$ cat config.mk
export PLATFORM = asap7
export DESIGN_NAME = uart_tx_fifo_flat
export DESIGN_NICKNAME = d
export VERILOG_FILES = /design/src/rtl/uart_tx_fifo_if.sv /design/src/rtl/uart_tx_fifo.sv /design/src/flat_wrapper.sv
export SDC_FILE = /design/constraint.sdc
export NUM_CORES = 1
export LEC_CHECK = 0
export ABC_AREA = 1
export BUFFER_PORTS_ARGS = -buffer_cell BUFx2_ASAP7_75t_R
export CORE_MARGIN = 0.75
export CORE_UTILIZATION = 55
export CORNER = TC
export DETAILED_ROUTE_END_ITERATION = 10
export PLACE_DENSITY = 0.74
export SYNTH_ARGS = -nofsm -noshare
export SYNTH_HDL_FRONTEND = slang
export SYNTH_SLANG_ARGS = --single-unit
$ cat constraint.sdc
# times in ps, capacitances in fF
create_clock -name clk -period 910 [get_ports clk]
set_input_delay 136.5 -clock clk [delete_from_list [all_inputs] [get_ports clk]]
set_output_delay 136.5 -clock clk [all_outputs]
set_load 2 [all_outputs]
$ cat src/rtl/uart_tx_fifo_if.sv
// Purpose : bundles the producer write port, FIFO status and transmitter handshake of uart_tx_fifo.
// Latency : wires only, no storage.
// Backpressure: none in the bundle itself; the full/overflow flags report drops back to the producer.
// Ports   : wr_data/wr_en (producer -> FIFO), full/empty/count/overflow (status),
//           tx_data/tx_send (FIFO -> transmitter), tx_busy (transmitter -> FIFO).
interface uart_tx_fifo_if #(
  parameter int ADDR_W = 4
);
  logic [7:0]      wr_data;
  logic            wr_en;
  logic            full;
  logic            empty;
  logic [ADDR_W:0] count;
  logic            overflow;
  logic [7:0]      tx_data;
  logic            tx_send;
  logic            tx_busy;

  // Producer + transmitter side
  modport master (
    output wr_data, wr_en, tx_busy,
    input  full, empty, count, overflow, tx_data, tx_send
  );

  // FIFO / send sequencer side
  modport slave (
    input  wr_data, wr_en, tx_busy,
    output full, empty, count, overflow, tx_data, tx_send
  );
endinterface

$ cat src/rtl/uart_tx_fifo.sv
// Purpose : circular byte FIFO feeding a UART transmitter through its data/send/busy handshake.
// Latency : first tx_send pulse two cycles after the accepted write; then busy time + 3 cycles per byte.
// Backpressure: writes while full are dropped and latch the sticky overflow flag; no stall to the producer.
// Ports   : clk (rising edge), reset (synchronous, active low),
//           bus (slave modport: wr_data/wr_en in, full/empty/count/overflow out,
//                tx_data/tx_send out, tx_busy in).
module uart_tx_fifo #(
  parameter int ADDR_W    = 4,
  parameter int BUSY_WAIT = 8
) (
  input  logic          clk,
  input  logic          reset,
  uart_tx_fifo_if.slave bus
);

  localparam logic [ADDR_W:0] FULL_CNT   = {1'b1, {ADDR_W{1'b0}}};
  localparam logic [7:0]      RETRY_LAST = 8'(BUSY_WAIT - 1);

  typedef enum logic [1:0] {
    S_IDLE,
    S_SEND,
    S_WAIT_HI,
    S_WAIT_LO
  } state_t;

  logic [7:0]        r_mem [2**ADDR_W];
  logic [ADDR_W-1:0] r_wr_ptr;
  logic [ADDR_W-1:0] r_rd_ptr;
  logic [ADDR_W:0]   r_count;
  logic              r_full;
  logic              r_empty;
  logic              r_overflow;
  logic [7:0]        r_tx_data;
  logic [7:0]        r_retry;
  state_t            r_state;

  state_t            w_state_nxt;
  logic [7:0]        w_retry_nxt;
  logic              w_wr_acc;
  logic              w_pop;
  logic [ADDR_W:0]   w_count_nxt;

  // Acceptance looks only at the registered full flag, so a pop in the
  // same cycle does not free a slot for this write.
  assign w_wr_acc = bus.wr_en && !r_full;
  assign w_pop    = (r_state == S_IDLE) && !r_empty;

  always_comb begin
    w_count_nxt = r_count;
    case ({w_wr_acc, w_pop})
      2'b10:   w_count_nxt = r_count + (ADDR_W+1)'(1);
      2'b01:   w_count_nxt = r_count - (ADDR_W+1)'(1);
      default: w_count_nxt = r_count;
    endcase
  end

  // Storage has no reset; contents are meaningless until written.
  always_ff @(posedge clk) begin
    if (w_wr_acc) begin
      r_mem[r_wr_ptr] <= bus.wr_data;
    end
  end

  always_ff @(posedge clk) begin
    if (!reset) begin
      r_wr_ptr   <= '0;
      r_rd_ptr   <= '0;
      r_count    <= '0;
      r_full     <= 1'b0;
      r_empty    <= 1'b1;
      r_overflow <= 1'b0;
      r_tx_data  <= '0;
      r_retry    <= '0;
      r_state    <= S_IDLE;
    end else begin
      r_state <= w_state_nxt;
      r_retry <= w_retry_nxt;
      r_count <= w_count_nxt;
      r_full  <= (w_count_nxt == FULL_CNT);
      r_empty <= (w_count_nxt == '0);
      if (w_wr_acc) begin
        r_wr_ptr <= r_wr_ptr + ADDR_W'(1);
      end
      if (bus.wr_en && r_full) begin
        r_overflow <= 1'b1;
      end
      if (w_pop) begin
        r_tx_data <= r_mem[r_rd_ptr];
        r_rd_ptr  <= r_rd_ptr + ADDR_W'(1);
      end
    end
  end

  // WAIT_HI gives the transmitter BUSY_WAIT cycles to raise busy; if it
  // never does, the same byte is offered again with a fresh send pulse.
  always_comb begin
    w_state_nxt = r_state;
    w_retry_nxt = r_retry;
    case (r_state)
      S_IDLE: begin
        if (!r_empty) begin
          w_state_nxt = S_SEND;
        end
      end
      S_SEND: begin
        w_retry_nxt = '0;
        w_state_nxt = S_WAIT_HI;
      end
      S_WAIT_HI: begin
        if (bus.tx_busy) begin
          w_state_nxt = S_WAIT_LO;
        end else if (r_retry == RETRY_LAST) begin
          w_state_nxt = S_SEND;
        end else begin
          w_retry_nxt = r_retry + 8'd1;
        end
      end
      S_WAIT_LO: begin
        if (!bus.tx_busy) begin
          w_state_nxt = S_IDLE;
        end
      end
      default: w_state_nxt = S_IDLE;
    endcase
  end

  assign bus.full     = r_full;
  assign bus.empty    = r_empty;
  assign bus.count    = r_count;
  assign bus.overflow = r_overflow;
  assign bus.tx_data  = r_tx_data;
  assign bus.tx_send  = (r_state == S_SEND);

endmodule

$ cat src/flat_wrapper.sv
// flat-port wrapper written by rule: the top's interface ports become plain ports
module uart_tx_fifo_flat 
#(
  parameter int ADDR_W    = 4,
  parameter int BUSY_WAIT = 8
)
  (clk, reset, bus_wr_data, bus_wr_en, bus_tx_busy, bus_full, bus_empty, bus_count, bus_overflow, bus_tx_data, bus_tx_send);
  uart_tx_fifo_if #(.ADDR_W(ADDR_W)) bus_i ();
  input  logic clk;
  input  logic reset;
  input wire logic [$bits(bus_i.wr_data)-1:0] bus_wr_data;
  input wire logic [$bits(bus_i.wr_en)-1:0] bus_wr_en;
  input wire logic [$bits(bus_i.tx_busy)-1:0] bus_tx_busy;
  output wire logic [$bits(bus_i.full)-1:0] bus_full;
  output wire logic [$bits(bus_i.empty)-1:0] bus_empty;
  output wire logic [$bits(bus_i.count)-1:0] bus_count;
  output wire logic [$bits(bus_i.overflow)-1:0] bus_overflow;
  output wire logic [$bits(bus_i.tx_data)-1:0] bus_tx_data;
  output wire logic [$bits(bus_i.tx_send)-1:0] bus_tx_send;
  assign bus_i.wr_data = bus_wr_data;
  assign bus_i.wr_en = bus_wr_en;
  assign bus_i.tx_busy = bus_tx_busy;
  assign bus_full = bus_i.full;
  assign bus_empty = bus_i.empty;
  assign bus_count = bus_i.count;
  assign bus_overflow = bus_i.overflow;
  assign bus_tx_data = bus_i.tx_data;
  assign bus_tx_send = bus_i.tx_send;
  uart_tx_fifo #(.ADDR_W(ADDR_W), .BUSY_WAIT(BUSY_WAIT)) u_core (.clk(clk), .reset(reset), .bus(bus_i));
endmodule
### Yosys cells after proc, flatten, opt, wreduce, memory -nomap -nowiden

Memory sizes are Yosys's and may differ from the RTL's. A register that Yosys moved wholly into a read port is not among the register bits.
Cells that the tools add are included.

| word-level totals | value |
|---|---|
| flip-flop bits (word level) | 26 |
| output and inout port bits | 17 |
| input port bits | 12 |
| memory bits (writable) | 128 |
| logic and storage cells | 48 |
| memories kept | 1 |

Memory list:

| memory | words | bits a word | rd ports | clocked after Yosys merged registers in | wr ports | line | text |
|---|---|---|---|---|---|---|---|
| u_core.r_mem | 16 | 8 | 1 | 1 | 1 | uart_tx_fifo.sv:26 | `logic [7:0] r_mem [2**ADDR_W];` |

| cells by class | value |
|---|---|
| reduce and logical (&&, ||, !) cells | 11 |
| $add $sub $neg | 5 |
| equality and inequality tests | 12 |
| mux-type cells | 11 |

Operator list:

| operator | number |
|---|---|
| $mux W8 | 2 |
| $pmux W8 S2 | 1 |
| $pmux W5 S2 | 1 |
| $add A4 B1 Y4 const B | 2 |
| $add A8 B1 Y8 const B | 1 |
| $eq A8 B3 Y1 const B | 1 |
| $mux W2 | 4 |
| $ne A2 B2 Y1 const B | 4 |
| $pmux W2 S4 | 1 |
| $eq A2 B2 Y1 const B | 3 |
| $reduce_and A3 Y1 | 2 |
| $add A5 B1 Y5 const B | 1 |
| $eq A5 B5 Y1 const B | 1 |
| $logic_not A5 Y1 | 1 |
| $sub A5 B1 Y5 const B | 1 |
| $eq A2 B1 Y1 const B | 2 |
| $logic_and A1 B1 Y1 | 3 |
| $logic_not A1 Y1 | 3 |
| $ne A3 B2 Y1 const B | 1 |
| $logic_not A2 Y1 | 1 |
| $mux W1 | 2 |
| $reduce_bool A2 Y1 | 1 |

### Longest topological paths before layout

Gate-level depths: netlist of the first run.

| logic depth | value |
|---|---|
| depth after elaboration | 5 |
| gate-level depth with buffers | 10 |
| mapped depth without buffers | 9 |

### Worst setup path before layout of the first run

OpenSTA, ideal clock, no wires.

| timing | value |
|---|---|
| path kind | input to register |
| start point | input port bus_wr_en |
| end point | register u_core.r_empty (netlist: u_core.bus.empty) |
| setup time | 20.7 ps |
| required time | 889.3 ps |
| data arrival time | 342.9 ps |
| buffers on the path | 0 |
| cell stages on the path | 8 |
| setup slack | 546.4 ps |
| path through | AND2x4 -> NOR2x2 -> FAx1 -> INVx1 -> AND5x1 -> NOR2x1 -> XOR2x2 -> OAI21x1 |

| between the ends | value |
|---|---|
| cells in the longest elaborated chain, start to end | 4 |
| elaborated cells on any way between the ends | 5 |
| those cells by class | eq/ne: 2; mux: 1; reduce/logical: 2 |

RTL lines:

| what | line | text |
|---|---|---|
| from (decl) | flat_wrapper.sv:12 | `input wire logic [$bits(bus_i.wr_en)-1:0] bus_wr_en;` |
| $logic_and A1 B1 Y1 (*) | uart_tx_fifo.sv:45 | `assign w_wr_acc = bus.wr_en && !r_full;` |
| $eq A2 B1 Y1 / $eq A2 B2 Y1 (equally long branches) | uart_tx_fifo.sv:50 | `case ({w_wr_acc, w_pop})` |
| $pmux W5 S2 (*) | uart_tx_fifo.sv:50 |  |
| $logic_not A5 Y1 (*) | uart_tx_fifo.sv:80 | `r_empty <= (w_count_nxt == '0);` |
| to (signal assigned) | uart_tx_fifo.sv:80 |  |
| to (decl) | uart_tx_fifo.sv:31 | `logic r_empty;` |

Mark *: on every way between the ends. The rest lies on a longest branch, timed or not.
A chain may end at the register's enable or synchronous reset.

==> metrics.yaml, run 1 <==
status: "complete, no violations"
relSlewSlack_pct: 12.87
ir_worst_vdd_mv: 2.045
cp-start-kind: "register"
cts.repair.resized: 0
fp.coreArea_um2: 200.2
path_cells: "INVx3, NAND2x1, OA21x2, OA21x2, AOI21x1, AOI21x1, AOI21x1"
viasPerCell: 7.471
m3_usage_pct: 21.46
holdPathEnd: "u_core.r_retry[3]"
crit_path_frequent_cell: "AOI21x1"
fmax_mhz: 2024
cts_made_buffers: 17
postCtsSetupRepairBufs: 0
clock-sinks: 162
syn_area_um2: 112.0
max_stage_delay_ps: 149
ys_dominant_reg_cell: "DFFHQNx1"
die_x_um: 15.77
power_density_nw_per_um2: 6294
maxCapViolations: 0
clock_skew_ps: 7.739
syn_nets: 872
syn-instance-count: 859
path_max_fanout: 36
synth_largest_area_cell: "DFFHQNx1"
drive_gt1_share_pct: 14.88
synth_common_cells: "AO21x1 (194), DFFHQNx1 (162), NOR2x1 (156), AOI21x1 (55), OA21x2 (40)"
cts_tree: "done"
start_util_pct: 55.96
fillerInstances: 1019
combPwrFrac_pct: 29.7
yosysSeqAreaShare_pct: 42.18
n_antenna_cell: 0
reg2reg_depth: 7
port-buffer-count: 28
min_from: "u_core.r_retry[3]"
synth_top_area_share_pct: 42.18
ios: 29
reg2reg_from: "u_core.r_rd_ptr[1]"
leakagePower_nw: 104.0
vias: 7105
rsz0062_at_grt: "false"
min_path_type: "register to register"
avgSynthCellArea_um2: 0.1304
drt_iter0_drc: 173
grt_use_m4_pct: 2.810
cts_hold_buf: 0
die_h_um: 15.77
whs_ps: 57.10
internal_power_w: 0.0004865
synth.distinct_cells: 33
fin_crit_sh_pct: 54.30
place.gp.congestion: 0.5736
dp_hpwl_um: 1380
reg2reg_setup_slack_ps: 416
grt_first_pass_wirelength_um: 3311
clkTransAtPathRegs_ps: 16
reg2reg_to: "u_core.bus.tx_data[5]"
worstPathRequired_ps: 986
grt_pass1_vias: 6543
netlist_top_cells_area: "DFFHQNx1 (42%), AO21x1 (15%), NOR2x1 (12%)"
finalSetupViolCount: 0
syn_to_final_growth_pct: 3.332
pwr-share-clk_pct: 27.3
dr.pass1.iters: 4
clock_latency_ps: 87
cp-end-kind: "register"
m2_usage_pct: 24.61
clk_path_buf_depth: 2
die-area_um2: 248.7
hold_path_depth: 1
post-route-drc-count: 0
min_period_ps: 494.2
final_core_util_pct: 57.82
wl_per_cell_um: 2.186
regArea_um2: 47.25
ant_nets: 0
multi_input_area_um2: 55.78
yosys_warnings: 1
grt.busiest_layer: "M2"
nets: 847
p_sw_share_pct: 33.21
async_reset_ff_share_pct: 0
grt_max_degree: 55
synth.most_common_cell: "AO21x1"
tightestPinTransition_ps: 278.8
gr-total-overflow: 0
path_class: "register to register"
drt-total-wl_um: 2079
power_frac_seq_pct: 43.0
crit_slowest_cell: "NAND2x1"
row_count: 52
finalSetupTns_ps: 0
gr-usage-all-layers_pct: 10.47
p_sw_w: 0.0002419
htree_levels: 4
clockRootBuffer: "BUFx4"
ys_seq_elements: 162
hold_viol: 0
cp_data_arrival_time_ps: 570
slew_viol_final: 0
-- stage by stage --
stage	cell area (um^2)	cells	total power [W]	worst slack (ps)
after floorplan	112.0	859	0.0005128	546.4
after global placement	110.1	919	0.0005321	444.7
after detailed placement	110.1	919	0.0005364	433.9
after CTS	115.7	951	0.0007294	426.8
after global routing	115.7	951	0.0007487	399.9
final	115.7	951	0.0007285	415.8
-- routing by layer --
metal	wire length [um]	part of all wire, %	vias up
M1	-	-	2821
M3	1040	50	370
M2	820	39	3886
M4	190	9.1	28
M6	0	0	0
M5	27	1.3	0
M7	0	0	-
-- area by class of cell --
| cell class | count | area share [%] |
|---|---|---|
| clock buffers | 25 | 4.233 |
| clock inverters | 7 | 0.6173 |
| inverters | 43 | 1.738 |
| multi-input cells | 582 | 48.20 |
| flip-flops and latches | 162 | 40.83 |
| well taps | 104 | 2.620 |
| repair buffers | 28 | 1.764 |
-- cells by family (layout without fill, tap and decap cells) --
kind of cell	count (synthesis)	count (layout)	synth area share, %
AND/OR/NAND/NOR	251	251	20.40
XOR/XNOR	4	4	0.5858
AO/OA/AOI/OAI	326	326	28.64
adder cells (fa/ha/maj)	1	1	0.1822
flip-flops	162	162	42.18
buffers and inverters	115	103	8.019
-- registers in the layout (all words and copies together), names as in the netlist --
| name | count |
|---|---|
| u_core.r_rd_ptr | 4 |
| u_core.bus.full | 1 |
| u_core.bus.tx_data | 8 |
| u_core.bus.empty | 1 |
| u_core.bus.overflow | 1 |
| u_core.r_retry | 8 |
| u_core.r_wr_ptr | 4 |
| u_core.bus.count | 5 |
| u_core.r_state | 2 |
| u_core.r_mem | 128 |
-- cells in the final DEF (no fill, tap or decap), drive strengths merged --
cell    synthesis  routed
OA211           2       2
AOI211          3       3
OAI21          28      28
OR3            25      25
NAND2          24      24
AOI21          55      55
OR4             2       2
AND4            2       2
NOR3            3       3
DFFHQN        162     162
NOR2          159     159
AO221           3       3
AO21          194     194
OR2             1       1
XOR2            4       4
BUF            72      53
FA              1       1
AND5            1       1
AND2            8       8
INV            43      50
AND3           25      25
NAND3           1       1
OA21           40      40
AOI22           1       1
-- critical path: cells and delay by family, from the launching register on --
family	cells	cell delay, ps
AND/OR/NAND/NOR	1	149
AO/OA/AOI/OAI	5	128
flip-flops	1	113
buffers and inverters	1	79
-- worst max path at each step --
stage	from	end	slack, ps	depth (start not counted)
after floorplan	bus_wr_en	u_core.bus.empty	546	8
after global placement	u_core.r_rd_ptr[1]	u_core.bus.tx_data[5]	445	7
after detailed placement	u_core.r_rd_ptr[1]	u_core.bus.tx_data[5]	434	7
after CTS	u_core.r_rd_ptr[1]	u_core.bus.tx_data[5]	427	7
after global routing	u_core.r_rd_ptr[1]	u_core.bus.tx_data[5]	400	7
final	u_core.r_rd_ptr[1]	u_core.bus.tx_data[5]	416	7
-- power by group through the flow --
stage | combinational [W] | sequential (W) | clock (W)
5_1_grt | 0.000227 | 0.000315 | 0.000206
4_1_cts | 0.000217 | 0.000313 | 0.000199
2_1_floorplan | 0.000211 | 0.000302 | 0
6_report | 0.000216 | 0.000313 | 0.000199
3_3_place_gp | 0.000213 | 0.000319 | 0
3_5_place_dp | 0.000216 | 0.000320 | 0
Note: power is estimated with default switching activity, not from simulation.
==> run 2: changes to the inputs <==
==> constraint.sdc (replaced) <==
# times in ps, capacitances in fF
create_clock -name clk -period 510 [get_ports clk]
set_input_delay 76.5 -clock clk [delete_from_list [all_inputs] [get_ports clk]]
set_output_delay 76.5 -clock clk [all_outputs]
set_load 2 [all_outputs]
==> run 2 against run 1 <==
Net effect:
- utilization increased by 0.63 points
- sequential power increased by 76%
- flip-flop and latch count unchanged
- routed wire length increased by 5.7%
- register-to-register slack got worse by 270 ps
- global-route usage increased by 0.70 points
- total power increased by 83%
- die area unchanged
- highest routed layer unchanged
- setup slack got worse by 270 ps
- clock power increased by 90%
- via count increased by 2.9%
==> metrics.yaml, run 2 (synthesis results as in run 1) <==
p_sw_w: 0.0004404  # was 0.0002419 W
start_util_pct: 55.96  # unchanged
vias: 7309  # was 7,105
rsz0062_at_grt: "false"  # unchanged
drt_iter0_drc: 150  # was 173
gr-total-overflow: 0  # unchanged
cp-start-kind: "register"  # unchanged
post-route-drc-count: 0  # unchanged
viasPerCell: 7.629  # was 7.471
min_path_type: "input port to register"  # was register to register
path_max_fanout: 18  # was 36
finalNonFillerCells: 958  # was 951
reg2reg_depth: 7  # unchanged
die_h_um: 15.77  # unchanged
cp-end-kind: "register"  # unchanged
gr-usage-all-layers_pct: 11.17  # was 10.47%
cts.repair.resized: 0  # unchanged
cp_data_arrival_time_ps: 439  # was 570 ps
dp_hpwl_um: 1483  # was 1380 um
clock_skew_ps: 5.907  # was 7.739 ps
path_class: "register to register"  # unchanged
multi_input_area_um2: 55.78  # unchanged
largest_reg_flops: 128  # unchanged
power_frac_seq_pct: 41.3  # was 43.0%
regArea_um2: 47.25  # unchanged
finalSetupViolCount: 0  # unchanged
clock_latency_ps: 85  # was 87 ps
die_x_um: 15.77  # unchanged
fmax_mhz: 2756  # was 2024 MHz
mostFrequentLayoutCells: "AO21x1 (194), DFFHQNx1 (161), NOR2x1 (156), AOI21x1 (55), OA21x2 (40)"  # unchanged
die-area_um2: 248.7  # unchanged
regMostFlops: "u_core.r_mem"  # unchanged
postCtsSetupRepairBufs: 0  # unchanged
ant_nets: 0  # unchanged
fillerInstances: 998  # was 1,019
cts_hold_buf: 0  # unchanged
mostFrequentLayoutCell: "AO21x1"  # unchanged
port-buffer-count: 28  # unchanged
status: "complete, no violations"  # unchanged
syn_to_final_growth_pct: 4.452  # was 3.332%
power_density_nw_per_um2: 11420  # was 6294 nW/um^2
p_sw_share_pct: 32.98  # was 33.21%
fin_crit_sh_pct: 71.15  # was 54.30%
grt_max_degree: 36  # was 55
cts_tree: "done"  # unchanged
slew_viol_final: 0  # unchanged
ir_worst_vdd_mv: 3.468  # was 2.045 mV
row_count: 52  # unchanged
leakagePower_nw: 105.9  # was 104.0 nW
clkTransAtPathRegs_ps: 17  # was 16 ps
worstPathRequired_ps: 586  # was 986 ps
internal_power_w: 0.0008950  # was 0.0004865 W
place_inst: 926  # was 919
n_antenna_cell: 0  # unchanged
grt_first_pass_wirelength_um: 3482  # was 3311 um
drive_gt1_share_pct: 15.57  # was 14.88%
grt_pass1_vias: 6627  # was 6,543
fp.coreArea_um2: 200.2  # unchanged
relSlewSlack_pct: 33.64  # was 12.87%
clock-sinks: 162  # unchanged
pwr-share-clk_pct: 28.4  # was 27.3%
maxCapViolations: 0  # unchanged
place.gp.congestion: 0.5575  # was 0.5736
clk_path_buf_depth: 2  # unchanged
nets: 854  # was 847
hold_path_depth: 2  # was 1
hold_viol: 0  # unchanged
dr.pass1.iters: 4  # unchanged
finalSetupTns_ps: 0  # unchanged
min_period_ps: 362.9  # was 494.2 ps
drt-total-wl_um: 2198  # was 2079 um
clockRootBuffer: "BUFx4"  # unchanged
htree_levels: 4  # unchanged
combPwrFrac_pct: 30.3  # was 29.7%
cts_made_buffers: 17  # unchanged
ios: 29  # unchanged
wl_per_cell_um: 2.294  # was 2.186 um
tightestPinTransition_ps: 212.3  # was 278.8 ps
run 2: layout make-up:
cell class                      count  area share (%)
Sequential cell                   162           40.39
Timing Repair Buffer               35           2.268
Clock inverter                      6          0.6730
Inverter                           43           1.720
Tap cell                          104           2.592
Clock buffer                       26           4.673
Multi-Input combinational cell    582           47.68
run 2: final timing paths:
| path | from | to | slack, ps |
|---|---|---|---|
| worst max register to register | u_core.r_rd_ptr[1] | u_core.bus.tx_data[6] | 147 |
| worst min-delay path | reset | u_core.bus.empty | 24 |
| worst max-delay path | u_core.r_rd_ptr[1] | u_core.bus.tx_data[6] | 147 |
| worst min register to register | u_core.r_retry[3] | u_core.r_retry[3] | 57 |
run 2: metrics by stage:
step	utilization, %	power (W)	hold WS (ps)	cell area, um^2	setup WS [ps]
floorplan	-	0.0009149	54.91	112.0	206.4
global placement	55.32	0.0009617	57.00	110.7	169.5
detailed placement	55.32	0.0009675	57.99	110.7	160.1
CTS	58.45	0.001338	21.78	117.0	154.2
global route	58.45	0.001371	20.60	117.0	136.5
finish	58.45	0.001336	24.36	117.0	147.1
run 2: power groups by stage:
stage	clock [W]	sequential [W]	combinational [W]
global route	0.000393	0.000555	0.000424
floorplan	0	0.000538	0.000377
finish	0.000379	0.000552	0.000404
global placement	0	0.000563	0.000399
CTS	0.000381	0.000551	0.000405
detailed placement	0	0.000564	0.000404
run 2: worst max-delay path, stage by stage (launching register included):
cell and delay [ps]:
DFFHQNx1 114, INVx3 19, NAND2x1 77, BUFx3 56, OA21x2 31, AOI21x1 11, OAI21x1 22, AOI21x1 14
run 2: layer usage:
metal | GRT usage (%) | wire length [um] | vias to the layer above
M4 | 2.490 | 196 | 33
M7 | 0 | 0 | -
M3 | 22.92 | 1107 | 362
M6 | 0 | 0 | 0
M2 | 26.46 | 861 | 4079
M5 | 2.375 | 32 | 0
M1 | - | - | 2835
==> run 3: changes to the inputs <==
--- a/config.mk
+++ b/config.mk
@@ -11,7 +11,7 @@
 export CORE_UTILIZATION = 55
 export CORNER = TC
 export DETAILED_ROUTE_END_ITERATION = 10
-export PLACE_DENSITY = 0.74
+export PLACE_DENSITY = 0.77
 export SYNTH_ARGS = -nofsm -noshare
 export SYNTH_HDL_FRONTEND = slang
 export SYNTH_SLANG_ARGS = --single-unit
==> constraint.sdc (replaced) <==
# times in ps, capacitances in fF
create_clock -name clk -period 330 [get_ports clk]
set_input_delay 49.5 -clock clk [delete_from_list [all_inputs] [get_ports clk]]
set_output_delay 49.5 -clock clk [all_outputs]
set_load 2 [all_outputs]
==> run 3 against run 2 <==
Net effect:
- worst hold slack worse by 17 ps
- final cell count up 2.8%
- die area unchanged
- clock skew up 1.6 ps
- clock power up 52%
- register-to-register slack worse by 130 ps
- setup slack worse by 130 ps
- cell area up 2.5%
- total power up 54%
- global-route usage down 0.73 points
- flip-flop and latch count unchanged
- critical path type unchanged
- largest cell class unchanged
- highest routed layer unchanged
==> metrics.yaml, run 3 (synthesis results as in run 1) <==
reg2reg_from: "u_core.bus.full"  # was u_core.r_rd_ptr[1]
die-area_um2: 248.7  # unchanged
finalNonFillerCells: 985  # was 958
reg2reg_depth: 8  # was 7
dpl_worst_slack_ps: 14.00  # was 160.1 ps
reg2reg_to: "u_core.bus.empty"  # was u_core.bus.tx_data[6]
min_path_type: "input port to register"  # unchanged
gr-usage-all-layers_pct: 10.44  # was 11.17%
cp.buffers_inverters: 1  # was 2
whs_ps: 7.615  # was 24.36 ps
leakagePower_nw: 111.1  # was 105.9 nW
drive_gt1_share_pct: 18.16  # was 15.57%
reg2reg_setup_slack_ps: 15  # was 147 ps
cts.repair.resized: 0  # unchanged
path_max_fanout: 7  # was 18
critPathCapture: "u_core.bus.empty"  # was u_core.bus.tx_data[6]
maxCapViolations: 0  # unchanged
regMostFlops: "u_core.r_mem"  # unchanged
wirelength_m2_um: 855  # was 861 um
dp_hpwl_um: 1351  # was 1483 um
wl_per_cell_um: 2.078  # was 2.294 um
clock-sinks: 162  # unchanged
cts_tree: "done"  # unchanged
die_x_um: 15.77  # unchanged
worstPathRequired_ps: 404  # was 586 ps
ir_worst_vdd_mv: 6.771  # was 3.468 mV
dr.pass1.iters: 3  # was 4
post-route-drc-count: 0  # unchanged
fillerInstances: 1026  # was 998
path_delay_family: "simple AND/OR/NAND/NOR gates"  # was flip-flops
cp-start-kind: "register"  # unchanged
clk_path_buf_depth: 2  # unchanged
rsz0062_at_grt: "false"  # unchanged
vias: 7218  # was 7,309
fin_crit_sh_pct: 95.39  # was 71.15%
ios: 29  # unchanged
power_density_nw_per_um2: 17170  # was 11,420 nW/um^2
grt_pass1_vias: 6478  # was 6,627
viasPerCell: 7.328  # was 7.629
place_inst: 952  # was 926
cp-end-kind: "register"  # unchanged
clock_latency_ps: 88  # was 85 ps
min_period_ps: 314.8  # was 362.9 ps
n_antenna_cell: 0  # unchanged
syn_to_final_growth_pct: 7.016  # was 4.452%
startpoint: "u_core.bus.full"  # was u_core.r_rd_ptr[1]
finalSetupTns_ps: 0  # unchanged
finalSetupViolCount: 0  # unchanged
clkTransAtPathRegs_ps: 17  # about the same
relSlewSlack_pct: 57.88  # was 33.64%
layout_setup_ws_ps: 15.21  # was 147.1 ps
start_util_pct: 55.96  # unchanged
fp.coreArea_um2: 200.2  # unchanged
wl_m4_um: 184  # was 196 um
place.gp.congestion: 0.5712  # was 0.5575
die_h_um: 15.77  # unchanged
wl_m3_um: 979  # was 1107 um
drt-total-wl_um: 2047  # was 2198 um
path_cells: "AND2x4, NOR2x2, FAx1, INVx1, AND5x1, NOR2x1, XOR2x2, OAI21x1"  # was INVx3, NAND2x1, BUFx3, OA21x2, AOI21x1, OAI21x1, AOI21x1
drt_iter0_drc: 135  # was 150
path_class: "register to register"  # unchanged
slew_viol_final: 0  # unchanged
mostFrequentLayoutCells: "AO21x1 (194), DFFHQNx1 (161), NOR2x1 (156), AOI21x1 (55), OA21x2 (40)"  # unchanged
clock_skew_ps: 7.478  # was 5.907 ps
grt_first_pass_wirelength_um: 3277  # was 3482 um
fmax_mhz: 3177  # was 2756 MHz
p_total_w: 0.002058  # was 0.001336 W
port-buffer-count: 28  # unchanged
status: "complete, no violations"  # unchanged
hold_viol: 0  # unchanged
clockRootBuffer: "BUFx4"  # unchanged
cp_data_arrival_time_ps: 389  # was 439 ps
cts_made_buffers: 17  # unchanged
grt_max_degree: 24  # was 36
path_depth: 8  # was 7
htree_levels: 4  # unchanged
largest_reg_flops: 128  # unchanged
gr-total-overflow: 0  # unchanged
tightestPinTransition_ps: 134.8  # was 212.3 ps
nets: 881  # was 854
crit_slowest_cell: "DFFHQNx1"  # unchanged
row_count: 52  # unchanged
mostFrequentLayoutCell: "AO21x1"  # unchanged
max_stage_delay_ps: 66  # was 114 ps
ant_nets: 0  # unchanged
hold_path_depth: 3  # was 2
==> run 3: changes by cell type in the layout (fill, tap and decap cells not counted) <==
cell and delta:
BUFx3 +22, INVx6 +5, BUFx6f +4, BUFx4f -2, CKINVDCx6p67 +2, BUFx2 -1, BUFx24 -1, INVx3 -1
INVx5 -1
==> run 3: worst min-delay path by stage <==
| stage | end | start |
|---|---|---|
| 6_report | u_core.bus.overflow | bus_wr_en |
| 2_1_floorplan | u_core.r_retry[3] | u_core.r_retry[3] |
| 3_3_place_gp | u_core.r_retry[3] | u_core.r_retry[3] |
| 5_1_grt | u_core.bus.overflow | bus_wr_en |
| 4_1_cts | u_core.bus.overflow | bus_wr_en |
| 3_5_place_dp | u_core.r_retry[3] | u_core.r_retry[3] |
==> run 3: repair_timing <==
item / CTS / global route
endpoints found under the hold margin: 2 / 0
hold buffers: 1 / 0
setup buffers: 0 / 0
==> run 3: through the flow <==
step                utilization (%)  cell area [um^2]
floorplan                         -             112.0
global placement              56.58             113.2
detailed placement            56.58             113.2
CTS                           59.88             119.9
global route                  59.88             119.9
finish                        59.88             119.9
==> run 3: cell type report <==
class | instances | area, um^2 | share of cell area, %
clock inverter | 11 | 1.895 | 1.581
sequential | 162 | 47.25 | 39.42
tap | 104 | 3.033 | 2.530
multi-input combinational | 582 | 55.78 | 46.54
inverter | 43 | 2.012 | 1.679
timing repair buffer | 62 | 5.234 | 4.367
clock buffer | 21 | 4.651 | 3.880
==> run 3: where the power goes <==
part	switching (W)	total, W	internal (W)	leakage [nW]
combinational	0.000355	0.000645	0.000290	67.0
clock	0.000256	0.000577	0.000321	8.70
sequential	0.0000849	0.000835	0.000750	35.4
total	0.000696	0.00206	0.00136	111
==> run 3: worst min-delay path, cell delays in order <==
cell	delay [ps]
BUFx2	19
AO21x1	20
AND2x2	18
==> run 3: layer usage <==
metal | global-route usage, % | vias to the layer above | share of wire [%]
M7 | 0 | - | 0
M6 | 0 | 0 | 0
M5 | 2.226 | 0 | 1.3
M4 | 2.187 | 26 | 9.0
M3 | 20.32 | 355 | 48
M2 | 26.19 | 3947 | 42
M1 | - | 2890 | -
